## config.mk

```make
export PLATFORM = ihp-sg13g2
export DESIGN_NAME = fetch_branch_resolve
export DESIGN_NICKNAME = d
export VERILOG_FILES = /design/src/rtl/fetch_branch_pkg.sv /design/src/rtl/fetch_branch_resolve_fifo.sv /design/src/rtl/fetch_branch_resolve.sv
export SDC_FILE = /design/constraint.sdc
export NUM_CORES = 1
export LEC_CHECK = 0
export ABC_AREA = 1
export BUFFER_PORTS_ARGS = -buffer_cell sg13g2_buf_4
export CAP_MARGIN = 40
export CELL_PAD_IN_SITES_DETAIL_PLACEMENT = 1
export CELL_PAD_IN_SITES_GLOBAL_PLACEMENT = 2
export CORE_MARGIN = 22
export CORE_UTILIZATION = 44
export DETAILED_ROUTE_END_ITERATION = 16
export PLACE_DENSITY = 0.95
export RECOVER_POWER = 25
export SLEW_MARGIN = 10
export SYNTH_ARGS = -nofsm -noshare
export SYNTH_HDL_FRONTEND = slang
export SYNTH_HIERARCHICAL = 1
export SYNTH_SLANG_ARGS = --single-unit
```

## constraint.sdc

```tcl
create_clock -name iCLOCK -period 5.22 [get_ports iCLOCK]
set_input_delay 0.522 -clock iCLOCK [delete_from_list [all_inputs] [get_ports iCLOCK]]
set_output_delay 0.522 -clock iCLOCK [all_outputs]
set_load 0.05 [all_outputs]
```

## src/rtl/fetch_branch_pkg.sv

```systemverilog
// Shared types for the fetch branch cache update path.
// Branch entry layout, resolve FSM states and predictor encodings.
package fetch_branch_pkg;

   localparam logic [1:0] PRED_STRONG_TAKEN = 2'h3;
   localparam logic [1:0] PRED_STRONG_NOT   = 2'h0;
   localparam logic [1:0] PRED_WEAK_NOT     = 2'h1;
   localparam logic [1:0] PRED_WEAK_TAKEN   = 2'h2;

   typedef struct packed {
      logic [31:0] inst_addr;
      logic        hit;
      logic        predict;
      logic [31:0] target;
   } branch_entry_t;

   typedef enum logic {
      RUN       = 1'b0,
      MISS_WAIT = 1'b1
   } state_t;

   // Taken prediction needs a cache hit; a taken-taken pair also needs matching targets.
   function automatic logic is_mispredict(
      input branch_entry_t e,
      input logic          jump,
      input logic [31:0]   addr
   );
      logic taken_pred;
      taken_pred = e.hit & e.predict;
      return (taken_pred != jump) ||
             (taken_pred && jump && (e.target != addr));
   endfunction

endpackage

```

## src/rtl/fetch_branch_resolve_fifo.sv

```systemverilog
// In-order queue of predicted branches awaiting resolution.
// Clear wins over push/pop; push while full is legal only with a pop.
module fetch_branch_resolve_fifo
   import fetch_branch_pkg::*;
#(
   parameter int DEPTH = 8,
   parameter int AW    = 3
) (
   input  logic          iCLOCK,
   input  logic          iRESET_SYNC,
   input  logic          iCLEAR,
   input  logic          iPUSH,
   input  branch_entry_t iPUSH_DATA,
   input  logic          iPOP,
   output branch_entry_t oHEAD,
   output logic [AW:0]   oCOUNT,
   output logic          oFULL,
   output logic          oEMPTY
);

   localparam logic [AW:0] FULL_CNT = (AW+1)'(DEPTH);

   branch_entry_t mem [DEPTH];
   logic [AW-1:0] wptr;
   logic [AW-1:0] rptr;
   logic [AW:0]   count;
   logic          push_ok;
   logic          pop_ok;

   assign oFULL   = (count == FULL_CNT);
   assign oEMPTY  = (count == '0);
   assign oCOUNT  = count;
   assign oHEAD   = mem[rptr];
   assign pop_ok  = iPOP & ~oEMPTY;
   assign push_ok = iPUSH & (~oFULL | pop_ok);

   // Entry storage; contents are only meaningful while counted.
   always_ff @(posedge iCLOCK) begin
      if (push_ok && !iCLEAR) begin
         mem[wptr] <= iPUSH_DATA;
      end
   end

   // Pointer and occupancy tracking.
   always_ff @(posedge iCLOCK) begin
      if (iRESET_SYNC || iCLEAR) begin
         wptr  <= '0;
         rptr  <= '0;
         count <= '0;
      end else begin
         if (push_ok) wptr <= wptr + 1'b1;
         if (pop_ok)  rptr <= rptr + 1'b1;
         count <= count + {{AW{1'b0}}, push_ok}
                        - {{AW{1'b0}}, pop_ok};
      end
   end

endmodule

```

## src/rtl/fetch_branch_resolve.sv

```systemverilog
// Tracks predicted branches from decode to execute resolution,
// updates the branch cache and raises redirects on misprediction.
module fetch_branch_resolve
   import fetch_branch_pkg::*;
#(
   parameter int DEPTH = 8,
   parameter int AW    = 3
) (
   input  logic        iCLOCK,
   input  logic        iRESET_SYNC,
   input  logic        iFLUSH,
   input  logic        iPUSH_STB,
   input  logic [31:0] iPUSH_INST_ADDR,
   input  logic        iPUSH_HIT,
   input  logic        iPUSH_PREDICT,
   input  logic [31:0] iPUSH_TARGET,
   output logic        oPUSH_FULL,
   input  logic        iRESOLVE_STB,
   input  logic        iRESOLVE_JUMP,
   input  logic [31:0] iRESOLVE_ADDR,
   output logic        oJUMP_STB,
   output logic        oJUMP_PREDICT,
   output logic        oJUMP_HIT,
   output logic        oJUMP_JUMP,
   output logic [31:0] oJUMP_ADDR,
   output logic [31:0] oJUMP_INST_ADDR,
   output logic        oMISS_VALID,
   output logic [31:0] oMISS_ADDR,
   output logic [31:0] oSTAT_BRANCH,
   output logic [31:0] oSTAT_MISS,
   output logic        oERROR
);

   state_t        state;
   branch_entry_t head;
   branch_entry_t push_data;
   logic [AW:0]   count;
   logic          full;
   logic          empty;
   logic          live;
   logic          res_ok;
   logic          res_err;
   logic          mis;
   logic          push_ok;
   logic          push_err;

   assign push_data = '{inst_addr: iPUSH_INST_ADDR,
                        hit:       iPUSH_HIT,
                        predict:   iPUSH_PREDICT,
                        target:    iPUSH_TARGET};

   // Flush and the wrong-path wait state both mask decode and execute.
   assign live     = (state == RUN) & ~iFLUSH;
   assign res_ok   = live & iRESOLVE_STB & ~empty;
   assign res_err  = live & iRESOLVE_STB & empty;
   assign mis      = res_ok & is_mispredict(head, iRESOLVE_JUMP, iRESOLVE_ADDR);
   assign push_ok  = live & iPUSH_STB & ~mis & (~full | res_ok);
   assign push_err = live & iPUSH_STB & full & ~res_ok;
   assign oPUSH_FULL = full;

   fetch_branch_resolve_fifo #(
      .DEPTH (DEPTH),
      .AW    (AW)
   ) u_fifo (
      .iCLOCK      (iCLOCK),
      .iRESET_SYNC (iRESET_SYNC),
      .iCLEAR      (iFLUSH | mis),
      .iPUSH       (push_ok),
      .iPUSH_DATA  (push_data),
      .iPOP        (res_ok),
      .oHEAD       (head),
      .oCOUNT      (count),
      .oFULL       (full),
      .oEMPTY      (empty)
   );

   // Resolve FSM with registered cache-update, redirect, stats and error outputs.
   always_ff @(posedge iCLOCK) begin
      if (iRESET_SYNC) begin
         state           <= RUN;
         oJUMP_STB       <= 1'b0;
         oJUMP_PREDICT   <= 1'b0;
         oJUMP_HIT       <= 1'b0;
         oJUMP_JUMP      <= 1'b0;
         oJUMP_ADDR      <= '0;
         oJUMP_INST_ADDR <= '0;
         oMISS_VALID     <= 1'b0;
         oMISS_ADDR      <= '0;
         oSTAT_BRANCH    <= '0;
         oSTAT_MISS      <= '0;
         oERROR          <= 1'b0;
      end else begin
         oJUMP_STB   <= res_ok;
         oMISS_VALID <= mis;
         if (iFLUSH) begin
            state <= RUN;
         end else if (mis) begin
            state <= MISS_WAIT;
         end
         if (res_ok) begin
            oJUMP_PREDICT   <= head.predict;
            oJUMP_HIT       <= head.hit;
            oJUMP_JUMP      <= iRESOLVE_JUMP;
            oJUMP_ADDR      <= iRESOLVE_ADDR;
            oJUMP_INST_ADDR <= head.inst_addr;
            oMISS_ADDR      <= iRESOLVE_JUMP ? iRESOLVE_ADDR
                                             : head.inst_addr + 32'd4;
            if (oSTAT_BRANCH != '1) oSTAT_BRANCH <= oSTAT_BRANCH + 32'd1;
         end
         if (mis && oSTAT_MISS != '1) begin
            oSTAT_MISS <= oSTAT_MISS + 32'd1;
         end
         if (res_err || push_err) begin
            oERROR <= 1'b1;
         end
      end
   end

endmodule

```

==> impl_metrics.csv, run 1 <==
group,metric,value,unit
synthesis,synth.most_common_cell,"o21ai_1",
timing,setup_viol,0,
timing,hold_viol_final,0,
clock_network,root_buffer,"buf_16",
clock_network,clk-insertion-delay-late,0.35,ns
timing,rsz0062_at_grt,"false",
routing,first_pass_iters,5,
timing,fin_skew,0.0140,ns
critical_path,required,5.43,ns
critical_path,start_kind,"flip-flop",
clock_network,postCtsHoldBufs,0,
global_routing,grt-ovfl-total,0,
pwr,total_power,13.3,mW
global_routing,grt_pass1_wl,227000,µm
timing,drv_fanout,1,
clock_network,cts.sinks,708,
synthesis,post-synth-top-area-fraction,0.555,
timing,setup_tns,0,ns
critical_path,crit_buf_inv,9,
placed_design,dp_hpwl,121000,µm
clock_network,cts_setup_buffers,0,
cells_and_area,final_cells,5028,
cells_and_area,nNetsFinal,5126,
timing,slew_viol_final,0,
global_routing,antenna_found_initial,0,
die,initial_core_util,0.444,
synthesis,yosys_most_used_dff,"dfrbpq_1",
critical_path,endpoint_kind,"flip-flop",
timing,max_freq,207,MHz
placed_design,dp_slack,0.498,ns
placed_design,gp_congestion,0.567,
outcome,violations,"fanout limit",
critical_path,cp_slowest_cell,"nor2_1",
clock_network,cts_tree,"done",
die,placementRows,99,
critical_path,slowest_delay,0.56,ns
synthesis,syn_inst,3824,
routing,vias,29000,
routing,ant_nets,0,
placed_design,io_buffers,270,
clock_network,clockBufferDepth,3,
timing,finalCritPeriodShare,0.924,
cells_and_area,drive_above_1_share,0.0527,
placed_design,placed_cells,4914,
flow_run,maxCapViolCount,0,
cells_and_area,post-route-cell-area,0.0747,mm²
die,die_y,421,µm
synthesis,ys_warn_count,4,
synthesis,synth_common_cells,"1,028 x o21ai_1, 708 x dfrbpq_1, 634 x nand2_1",
global_routing,grt_pass1_vias,30400,
critical_path,crit_family,"buffers and inverters",
synthesis,netlist_area,0.0625,mm²
cells_and_area,area_delta_synth_final,19.5,%
critical_path,crit_path_frequent_cell,"buf_1",
routing,via_per_inst,5.77,
routing,wire_per_inst,30.2,µm
routing,drt_iter0_markers,1483,
cells_and_area,fillers,9581,
cells_and_area,regArea,0.0347,mm²
clock_network,h-tree-depth,4,
critical_path,cp.arrival,5.03,ns
hold_path,hold_class,"reg -> reg",
routing,drc,0,
synthesis,synth-seq-cells,708,
placed_design,dpl-instance-area,0.0708,mm²
synthesis,synth.distinct_cells,36,
synthesis,synth_area_leaders,"dfrbpq_1 56%, o21ai_1 15%, nand2_1 7.4%",
global_routing,grt_use_total,0.110,
pwr,power.density,179,mW/mm²
pwr,ir_worst_vdd,0.0118,V
synthesis,syn_avg_cell_area,16.3,µm²
clock_network,numCtsBuffers,106,
routing,wirelength,152000,µm
global_routing,grt_max_degree,17,
hold_path,hp-start,"u_fifo/mem[1][47]",
clock_network,cts_resized,0,
die,coreArea,0.141,mm²
die,die_w,421,µm
die,tap_cells,0,
critical_path,crit_path_max_fanout,8,
timing,setup_ws,0.399,ns
timing,worst_slew_margin_rel,0.701,
timing,worstMarginPinSlew,0.749,ns
outcome,status,"complete, but fails checks",
die,die-area,0.177,mm²
synthesis,synth_top_cell_by_area,"dfrbpq_1",
synthesis,yosysSeqAreaShare,0.555,
critical_path,cp_cell_sequence,"inv_1 > buf_1 > buf_1 > buf_1 > buf_1 > a21oi_1 > o21ai_1 > o21ai_1 > mux2_1 > xor2_1 > nor3_1 > nand4_1 > nor2_1 > a221oi_1 > nor3_1 > nand2_2 > inv_8 > nand3_1 > nor2_1 > buf_8 > buf_1 > buf_1 > nand2_1 > o21ai_1",
critical_path,worstSetupPathType,"reg -> reg",
clock_network,clkTransAtPathRegs,0.03,ns
pwr,cellLeakagePower,4040,nW
cells_and_area,multiInputGateArea,0.0222,mm²
die,io_pins,271,
timing,period_needed,4.82,ns
cells_and_area,num_antenna_cells,0,
## final timing paths
check	to	slack (ns)	depth (start not counted)
hold / removal	u_fifo/mem[1][47]	0.29	2
setup reg to reg	u_fifo/mem[3][36]	0.40	24
hold reg to reg	u_fifo/mem[1][47]	0.29	2
setup / recovery	u_fifo/mem[3][36]	0.40	24
## where the power goes
| group | switching [mW] | total (mW) | internal, mW |
|---|---|---|---|
| Clock | 1.66 | 4.80 | 3.14 |
| Sequential | 0.0957 | 7.74 | 7.65 |
| Combinational | 0.516 | 0.786 | 0.269 |
## layout by cell type, fill, tap and decap left out
cell,n
tiehi,708
nor3_1,36
xor2_1,24
buf_8,1
a21o_1,1
inv_2,2
inv_8,1
a221oi_1,5
xnor2_1,32
buf_16,113
and2_1,8
buf_2,15
a21oi_1,284
nand2_2,15
nor4_1,5
dfrbpq_1,708
nand2_1,634
nand3b_1,3
nor2b_1,13
nor2b_2,1
nor2_2,2
or2_1,4
nor2_1,213
buf_1,542
and3_1,3
nand3_1,54
inv_4,2
nand4_1,16
a21oi_2,1
buf_4,104
nand2b_1,10
nor3_2,8
a22oi_1,28
o21ai_1,1028
inv_1,338
mux2_1,66
## state kept, by name, indices dropped and copies added, names as in the netlist, named ones only
signal and count:
u_fifo/wptr 3, oJUMP_PREDICT 1, oJUMP_STB 1, oJUMP_INST_ADDR 32, oJUMP_JUMP 1, oERROR 1
oJUMP_ADDR 32, oJUMP_HIT 1, state 1, u_fifo/mem 528, oMISS_ADDR 32, oSTAT_BRANCH 32
u_fifo/rptr 3, oMISS_VALID 1, u_fifo/oCOUNT 4, oSTAT_MISS 32
## metrics by stage
stage / utilization / hold slack (ns)
finish: 0.530 / 0.287
global route: 0.530 / 0.247
CTS: 0.539 / 0.251
detailed placement: 0.502 / 0.281
global placement: 0.502 / 0.277
floorplan: - / 0.257
## worst reg2reg max path, stage by stage (launching register included)
cell	delay, ns
dfrbpq_1	0.16
inv_1	0.18
buf_1	0.25
buf_1	0.23
buf_1	0.25
buf_1	0.22
a21oi_1	0.07
o21ai_1	0.06
o21ai_1	0.07
mux2_1	0.16
xor2_1	0.12
nor3_1	0.29
nand4_1	0.17
nor2_1	0.16
a221oi_1	0.34
nor3_1	0.21
nand2_2	0.22
inv_8	0.05
nand3_1	0.10
nor2_1	0.56
buf_8	0.25
buf_1	0.20
buf_1	0.20
nand2_1	0.08
o21ai_1	0.06
## final cells by class
type                            instances  share of cell area
Sequential cell                       708               0.464
Multi-Input combinational cell       2494               0.298
Timing Repair Buffer                  662              0.0750
Tie cell                              708              0.0688
Clock buffer                          113              0.0686
Inverter                              342              0.0252
Clock inverter                          1            0.000146
## metal layers
layer / routed length, µm / vias to the layer above / global-route usage / part of all wire
Metal3: 71700 / 485 / 0.188 / 0.47
Metal5: 20 / - / 0 / 0.00013
Metal1: - / 15000 / - / -
Metal2: 76800 / 13500 / 0.258 / 0.51
Metal4: 3420 / 4 / 0 / 0.023
## logic make-up (layout without fill, tap and decap cells)
family                    after synthesis  in the layout  share of synthesized area
AOI/OAI and AO/OA                    1347           1347                      0.197
xor gates and xnor gates               56             56                     0.0130
buffers and inverters                 620           1118                     0.0889
DFF                                   708            708                      0.555
muxes                                  66             66                     0.0192
other                                   2            708                   0.000232
and+or+nand+nor                      1025           1025                      0.127
Power figures use the tool's default switching activity.
==> run 2, diff against run 1 <==
--- a/config.mk
+++ b/config.mk
@@ -13,6 +13,7 @@
 export CORE_MARGIN = 22
 export CORE_UTILIZATION = 44
 export DETAILED_ROUTE_END_ITERATION = 16
+export MAX_ROUTING_LAYER = Metal4
 export PLACE_DENSITY = 0.95
 export RECOVER_POWER = 25
 export SLEW_MARGIN = 10
==> run 2 against run 1 <==
The run still ends with fanout limit unresolved. Final area is the same. Clock power is essentially flat. Critical path type unchanged. Register-to-register slack gained 0.04 ns.
==> impl_metrics.csv, run 2 (synthesized netlist as in run 1, its figures left out) <==
group,metric,value,unit
cells_and_area,area_delta_synth_final,19.5,%
flow_run,maxCapViolCount,0,
placed_design,gp_congestion,0.695,
clock_network,cts_resized,0,
cells_and_area,utilization,0.530,
clock_network,cts_tree,"done",
outcome,status,"complete, but fails checks",
routing,wirelength,152000,µm
die,initial_core_util,0.444,
cells_and_area,post-route-cell-area,0.0747,mm²
timing,setup_tns,0,ns
cells_and_area,num_antenna_cells,0,
placed_design,dp_slack,0.498,ns
clock_network,clkTransAtPathRegs,0.03,ns
cells_and_area,nNetsFinal,5126,
die,placementRows,99,
timing,fin_skew,0.0108,ns
routing,via_per_inst,5.75,
routing,vias,28900,
global_routing,grt_use_total,0.152,
global_routing,grt_pass1_wl,228000,µm
hold_path,hold_class,"reg -> reg",
timing,max_freq,209,MHz
timing,slew_viol_final,0,
timing,setup_ws,0.435,ns
timing,worst_slew_margin_rel,0.728,
global_routing,antenna_found_initial,0,
cells_and_area,fillers,9581,
critical_path,endpoint_kind,"flip-flop",
routing,ant_nets,0,
pwr,total_power,13.3,mW
clock_network,cts.sinks,708,
global_routing,grt-ovfl-total,0,
clock_network,clockBufferDepth,3,
timing,setup_viol,0,
routing,drc,0,
critical_path,worstSetupPathType,"reg -> reg",
placed_design,dpl-instance-area,0.0708,mm²
critical_path,cp.arrival,5.00,ns
outcome,violations,"fanout limit",
critical_path,start_kind,"flip-flop",
clock_network,clk-insertion-delay-late,0.36,ns
die,coreArea,0.141,mm²
die,die-area,0.177,mm²
timing,hold_viol_final,0,
cells_and_area,layout_commonest_cell,"o21ai_1",
placed_design,dp_hpwl,121000,µm
clock_network,cts_setup_buffers,0,
die,tap_cells,0,
die,die_y,421,µm
critical_path,required,5.43,ns
global_routing,grt_pass1_vias,30600,
cells_and_area,mostFrequentLayoutCells,"1,028 x o21ai_1, 708 x dfrbpq_1, 708 x tiehi",
timing,rsz0062_at_grt,"false",
cells_and_area,largest-register,"u_fifo/mem",
cells_and_area,drive_above_1_share,0.0527,
placed_design,placed_cells,4914,
clock_network,h-tree-depth,4,
global_routing,grt_max_degree,17,
clock_network,root_buffer,"buf_16",
pwr,cellLeakagePower,4040,nW
cells_and_area,largest_reg_flops,528,
timing,worstMarginPinSlew,0.683,ns
cells_and_area,final_cells,5028,
clock_network,postCtsHoldBufs,0,
routing,drt_iter0_markers,1407,
pwr,power.density,179,mW/mm²
critical_path,crit_path_max_fanout,8,
timing,drv_fanout,1,
routing,first_pass_iters,7,
timing,finalCritPeriodShare,0.917,
clock_network,numCtsBuffers,106,
routing,wire_per_inst,30.2,µm
timing,period_needed,4.79,ns
die,die_w,421,µm
die,io_pins,271,
pwr,ir_worst_vdd,0.0118,V
placed_design,io_buffers,270,
timing,hold_ws,0.287,ns
-- run 2: cell counts in the layout (fill, tap and decap cells not counted) --
No cell type changed its count.
-- run 2: final timing paths --
kind | start | end | slack, ns | cells past startpoint
worst min register to register | u_fifo/mem[1][47] | u_fifo/mem[1][47] | 0.29 | 2
worst max register to register | flip-flop | u_fifo/mem[3][36] | 0.43 | 24
worst min-delay path | u_fifo/mem[1][47] | u_fifo/mem[1][47] | 0.29 | 2
worst max-delay path | flip-flop | u_fifo/mem[3][36] | 0.43 | 24
-- run 2: report_power, final --
group          switching, mW  internal (mW)
Clock                   1.66           3.14
Sequential            0.0964           7.65
Combinational          0.515          0.269
Total                   2.27           11.1
-- run 2: critical path: stages (launching register included) --
cell	delay (ns)
dfrbpq_1	0.16
inv_1	0.19
buf_1	0.28
buf_1	0.23
buf_1	0.24
buf_1	0.22
a21oi_1	0.07
o21ai_1	0.06
o21ai_1	0.07
mux2_1	0.15
xor2_1	0.12
nor3_1	0.31
nand4_1	0.18
nor2_1	0.16
a221oi_1	0.32
nor3_1	0.19
nand2_2	0.21
inv_8	0.05
nand3_1	0.09
nor2_1	0.53
buf_8	0.24
buf_1	0.20
buf_1	0.20
nand2_1	0.08
o21ai_1	0.05
-- run 2: cell type report --
cell class,instances,area [µm²],share of cell area
multi-input combinational,2494,22200,0.298
inverter,342,1880,0.0252
clock buffer,113,5130,0.0686
timing repair buffer,662,5600,0.0750
clock inverter,1,10.9,0.000146
sequential,708,34700,0.464
tie,708,5140,0.0688
-- run 2: metal layers --
| metal | routed length (µm) | global-route usage | up-vias |
|---|---|---|---|
| Metal5 | 0 | - | - |
| Metal1 | - | - | 15000 |
| Metal3 | 71700 | 0.188 | 455 |
| Metal4 | 3080 | 0.000237 | 0 |
| Metal2 | 77100 | 0.258 | 13500 |
==> run 3, diff against run 2 <==
--- a/config.mk
+++ b/config.mk
@@ -11,7 +11,7 @@
 export CELL_PAD_IN_SITES_DETAIL_PLACEMENT = 1
 export CELL_PAD_IN_SITES_GLOBAL_PLACEMENT = 2
 export CORE_MARGIN = 22
-export CORE_UTILIZATION = 44
+export CORE_UTILIZATION = 43
 export DETAILED_ROUTE_END_ITERATION = 16
 export MAX_ROUTING_LAYER = Metal4
 export PLACE_DENSITY = 0.95
@@ -19,5 +19,4 @@
 export SLEW_MARGIN = 10
 export SYNTH_ARGS = -nofsm -noshare
 export SYNTH_HDL_FRONTEND = slang
-export SYNTH_HIERARCHICAL = 1
 export SYNTH_SLANG_ARGS = --single-unit
==> run 3 against run 2 <==
The flow still finishes with violations (fanout limit). Total power increased by 0.69%. Final area increased by 1.7%. Largest power group unchanged. Count of clock-buffer cells in the layout unchanged. Clock skew increased by 0.0022 ns. Flip-flop and latch count unchanged. Critical endpoint is now u_fifo.mem[1][52]. Sequential power increased by 0.8%. Synthesized cell count increased by 5.7%. First-iteration DRC count decreased by 9.0%. Fmax increased by 13%.
==> impl_metrics.csv, run 3 <==
group,metric,value,unit
outcome,status,"complete, but fails checks",
outcome,violations,"fanout limit",
die,die_w,427,µm
pwr,ir_worst_vdd,0.00776,V
timing,setup_viol,0,
timing,drv_fanout,1,
clock_network,clockBufferDepth,3,
routing,vias,29800,
global_routing,grt-ovfl-total,0,
synthesis,synth-seq-cells,708,
synthesis,post-synth-top-area-fraction,0.551,
flow_run,maxCapViolCount,0,
cells_and_area,drive_above_1_share,0.0515,
routing,drc,0,
synthesis,synth_top_cell_by_area,"dfrbpq_1",
die,placementRows,101,
critical_path,crit_path_max_fanout,8,
synthesis,yosys_most_used_dff,"dfrbpq_1",
global_routing,grt_pass1_vias,31400,
clock_network,h-tree-depth,4,
die,io_pins,271,
global_routing,grt_use_total,0.151,
global_routing,grt_max_degree,17,
placed_design,dpl-instance-area,0.0721,mm²
cells_and_area,largest-register,"u_fifo.mem",
synthesis,synth_common_cells,"835 x o21ai_1, 747 x nand2_1, 708 x dfrbpq_1",
synthesis,synth.distinct_cells,35,
timing,fin_skew,0.0131,ns
timing,slew_viol_final,0,
clock_network,clkTransAtPathRegs,0.03,ns
die,coreArea,0.146,mm²
routing,via_per_inst,5.70,
clock_network,postCtsHoldBufs,0,
routing,wl_metal4,2790,µm
placed_design,io_buffers,270,
routing,first_pass_iters,4,
cells_and_area,nNetsFinal,5320,
clock_network,cts_resized,0,
critical_path,cp.arrival,4.45,ns
clock_network,root_buffer,"buf_16",
die,die-area,0.182,mm²
cells_and_area,num_antenna_cells,0,
global_routing,grt_pass1_wl,235000,µm
timing,max_freq,235,MHz
die,die_y,427,µm
synthesis,synth_area_leaders,"dfrbpq_1 55%, o21ai_1 12%, nand2_1 8.6%",
clock_network,numCtsBuffers,106,
routing,routed-wl-metal3,70600,µm
clock_network,clk-insertion-delay-late,0.35,ns
critical_path,start_kind,"flip-flop",
routing,drt_iter0_markers,1280,
timing,setup_tns,0,ns
timing,worstMarginPinSlew,0.734,ns
die,tap_cells,0,
timing,hold_ws,0.286,ns
cells_and_area,layout_commonest_cell,"o21ai_1",
synthesis,syn_avg_cell_area,15.6,µm²
die,initial_core_util,0.431,
synthesis,syn_inst,4042,
clock_network,cts_setup_buffers,0,
cells_and_area,mostFrequentLayoutCells,"835 x o21ai_1, 748 x nand2_1, 708 x dfrbpq_1, 708 x tiehi, 563 x buf_1",
timing,period_needed,4.25,ns
routing,wl_metal2,83000,µm
timing,finalCritPeriodShare,0.814,
placed_design,gp_congestion,0.709,
cells_and_area,fillers,10100,
synthesis,synth.most_common_cell,"o21ai_1",
routing,ant_nets,0,
cells_and_area,largest_reg_flops,528,
cells_and_area,post-route-cell-area,0.0760,mm²
critical_path,endpoint_kind,"flip-flop",
pwr,power.density,177,mW/mm²
clock_network,cts_tree,"done",
timing,rsz0062_at_grt,"false",
synthesis,netlist_area,0.0630,mm²
timing,hold_viol_final,0,
routing,wirelength,156000,µm
global_routing,antenna_found_initial,0,
synthesis,yosysSeqAreaShare,0.551,
critical_path,required,5.42,ns
critical_path,worstSetupPathType,"reg -> reg",
pwr,cellLeakagePower,4240,nW
routing,wire_per_inst,29.9,µm
clock_network,cts.sinks,708,
synthesis,ys_warn_count,1,
timing,worst_slew_margin_rel,0.707,
placed_design,dp_hpwl,124000,µm
hold_path,hold_class,"reg -> reg",
cells_and_area,area_delta_synth_final,20.7,%
==> run 3: cell types whose count changed after synthesis, moves of 51 or more <==
cell and change:
nand2_1 +113, buf_1 +91, o21ai_1 -193, nand3_1 +130
nor2_1 -51, nand2b_1 +143
==> run 3: area by class of cell <==
cell class / instances / area [µm²] / area share
inverter: 342 / 1880 / 0.0248
timing repair buffer: 675 / 5660 / 0.0745
multi-input combinational: 2675 / 23500 / 0.309
clock buffer: 113 / 5130 / 0.0675
sequential: 708 / 34700 / 0.457
clock inverter: 1 / 10.9 / 0.000143
tie: 708 / 5140 / 0.0676
==> run 3: cells by family after synthesis <==
family,after synthesis,synth area share
DFF,708,0.551
other,1,0.000115
and+or+nand+nor,1394,0.178
AOI/OAI and AO/OA,1196,0.174
xor gates and xnor gates,69,0.0159
muxes,16,0.00461
buffers and inverters,658,0.0763
==> run 3: path summary, 6_finish.rpt <==
| kind | start | endpoint | slack, ns | cells after the start |
|---|---|---|---|---|
| setup reg to reg | flip-flop | u_fifo.mem[1][52] | 0.97 | 20 |
| hold / removal | u_fifo.mem[2][32] | u_fifo.mem[2][32] | 0.29 | 2 |
| setup / recovery | flip-flop | u_fifo.mem[1][52] | 0.97 | 20 |
| hold reg to reg | u_fifo.mem[2][32] | u_fifo.mem[2][32] | 0.29 | 2 |
==> run 3: where the power goes <==
part / total [mW] / switching (mW) / internal [mW]
Combinational: 0.804 / 0.555 / 0.249
Clock: 4.83 / 1.68 / 3.14
Sequential: 7.80 / 0.0966 / 7.70
==> run 3: layer usage <==
metal | vias up | part of all wire | GRT usage
Metal3 | 376 | 0.45 | 0.179
Metal4 | 0 | 0.018 | 0.000642
Metal2 | 13900 | 0.53 | 0.267
Metal1 | 15500 | - | -
Metal5 | - | 0 | -
==> run 3: metrics by stage <==
step	cells	total power [mW]	utilization	setup slack (ns)
2_1_floorplan	4749	8.33	-	2.48
3_3_place_gp	5108	8.65	0.493	1.19
3_5_place_dp	5108	8.67	0.493	1.10
4_1_cts	5222	13.5	0.528	0.984
5_1_grt	5222	13.8	0.520	0.517
6_report	5222	13.4	0.520	0.973
==> run 3: critical path, cell delays in order (launching register included) <==
cell and delay (ns):
dfrbpq_1 0.27, inv_1 0.15, buf_1 0.17, buf_1 0.17, a21oi_1 0.10, o21ai_1 0.08
nand3_1 0.05, nor2b_1 0.37, nand2_1 0.16, nor3_1 0.24, nand4_1 0.18, nor3_1 0.19
nand4_1 0.17, nand2_1 0.18, nand2_1 0.17, inv_2 0.11, nand4_1 0.53, buf_2 0.26
buf_1 0.19, buf_1 0.22, o21ai_1 0.14
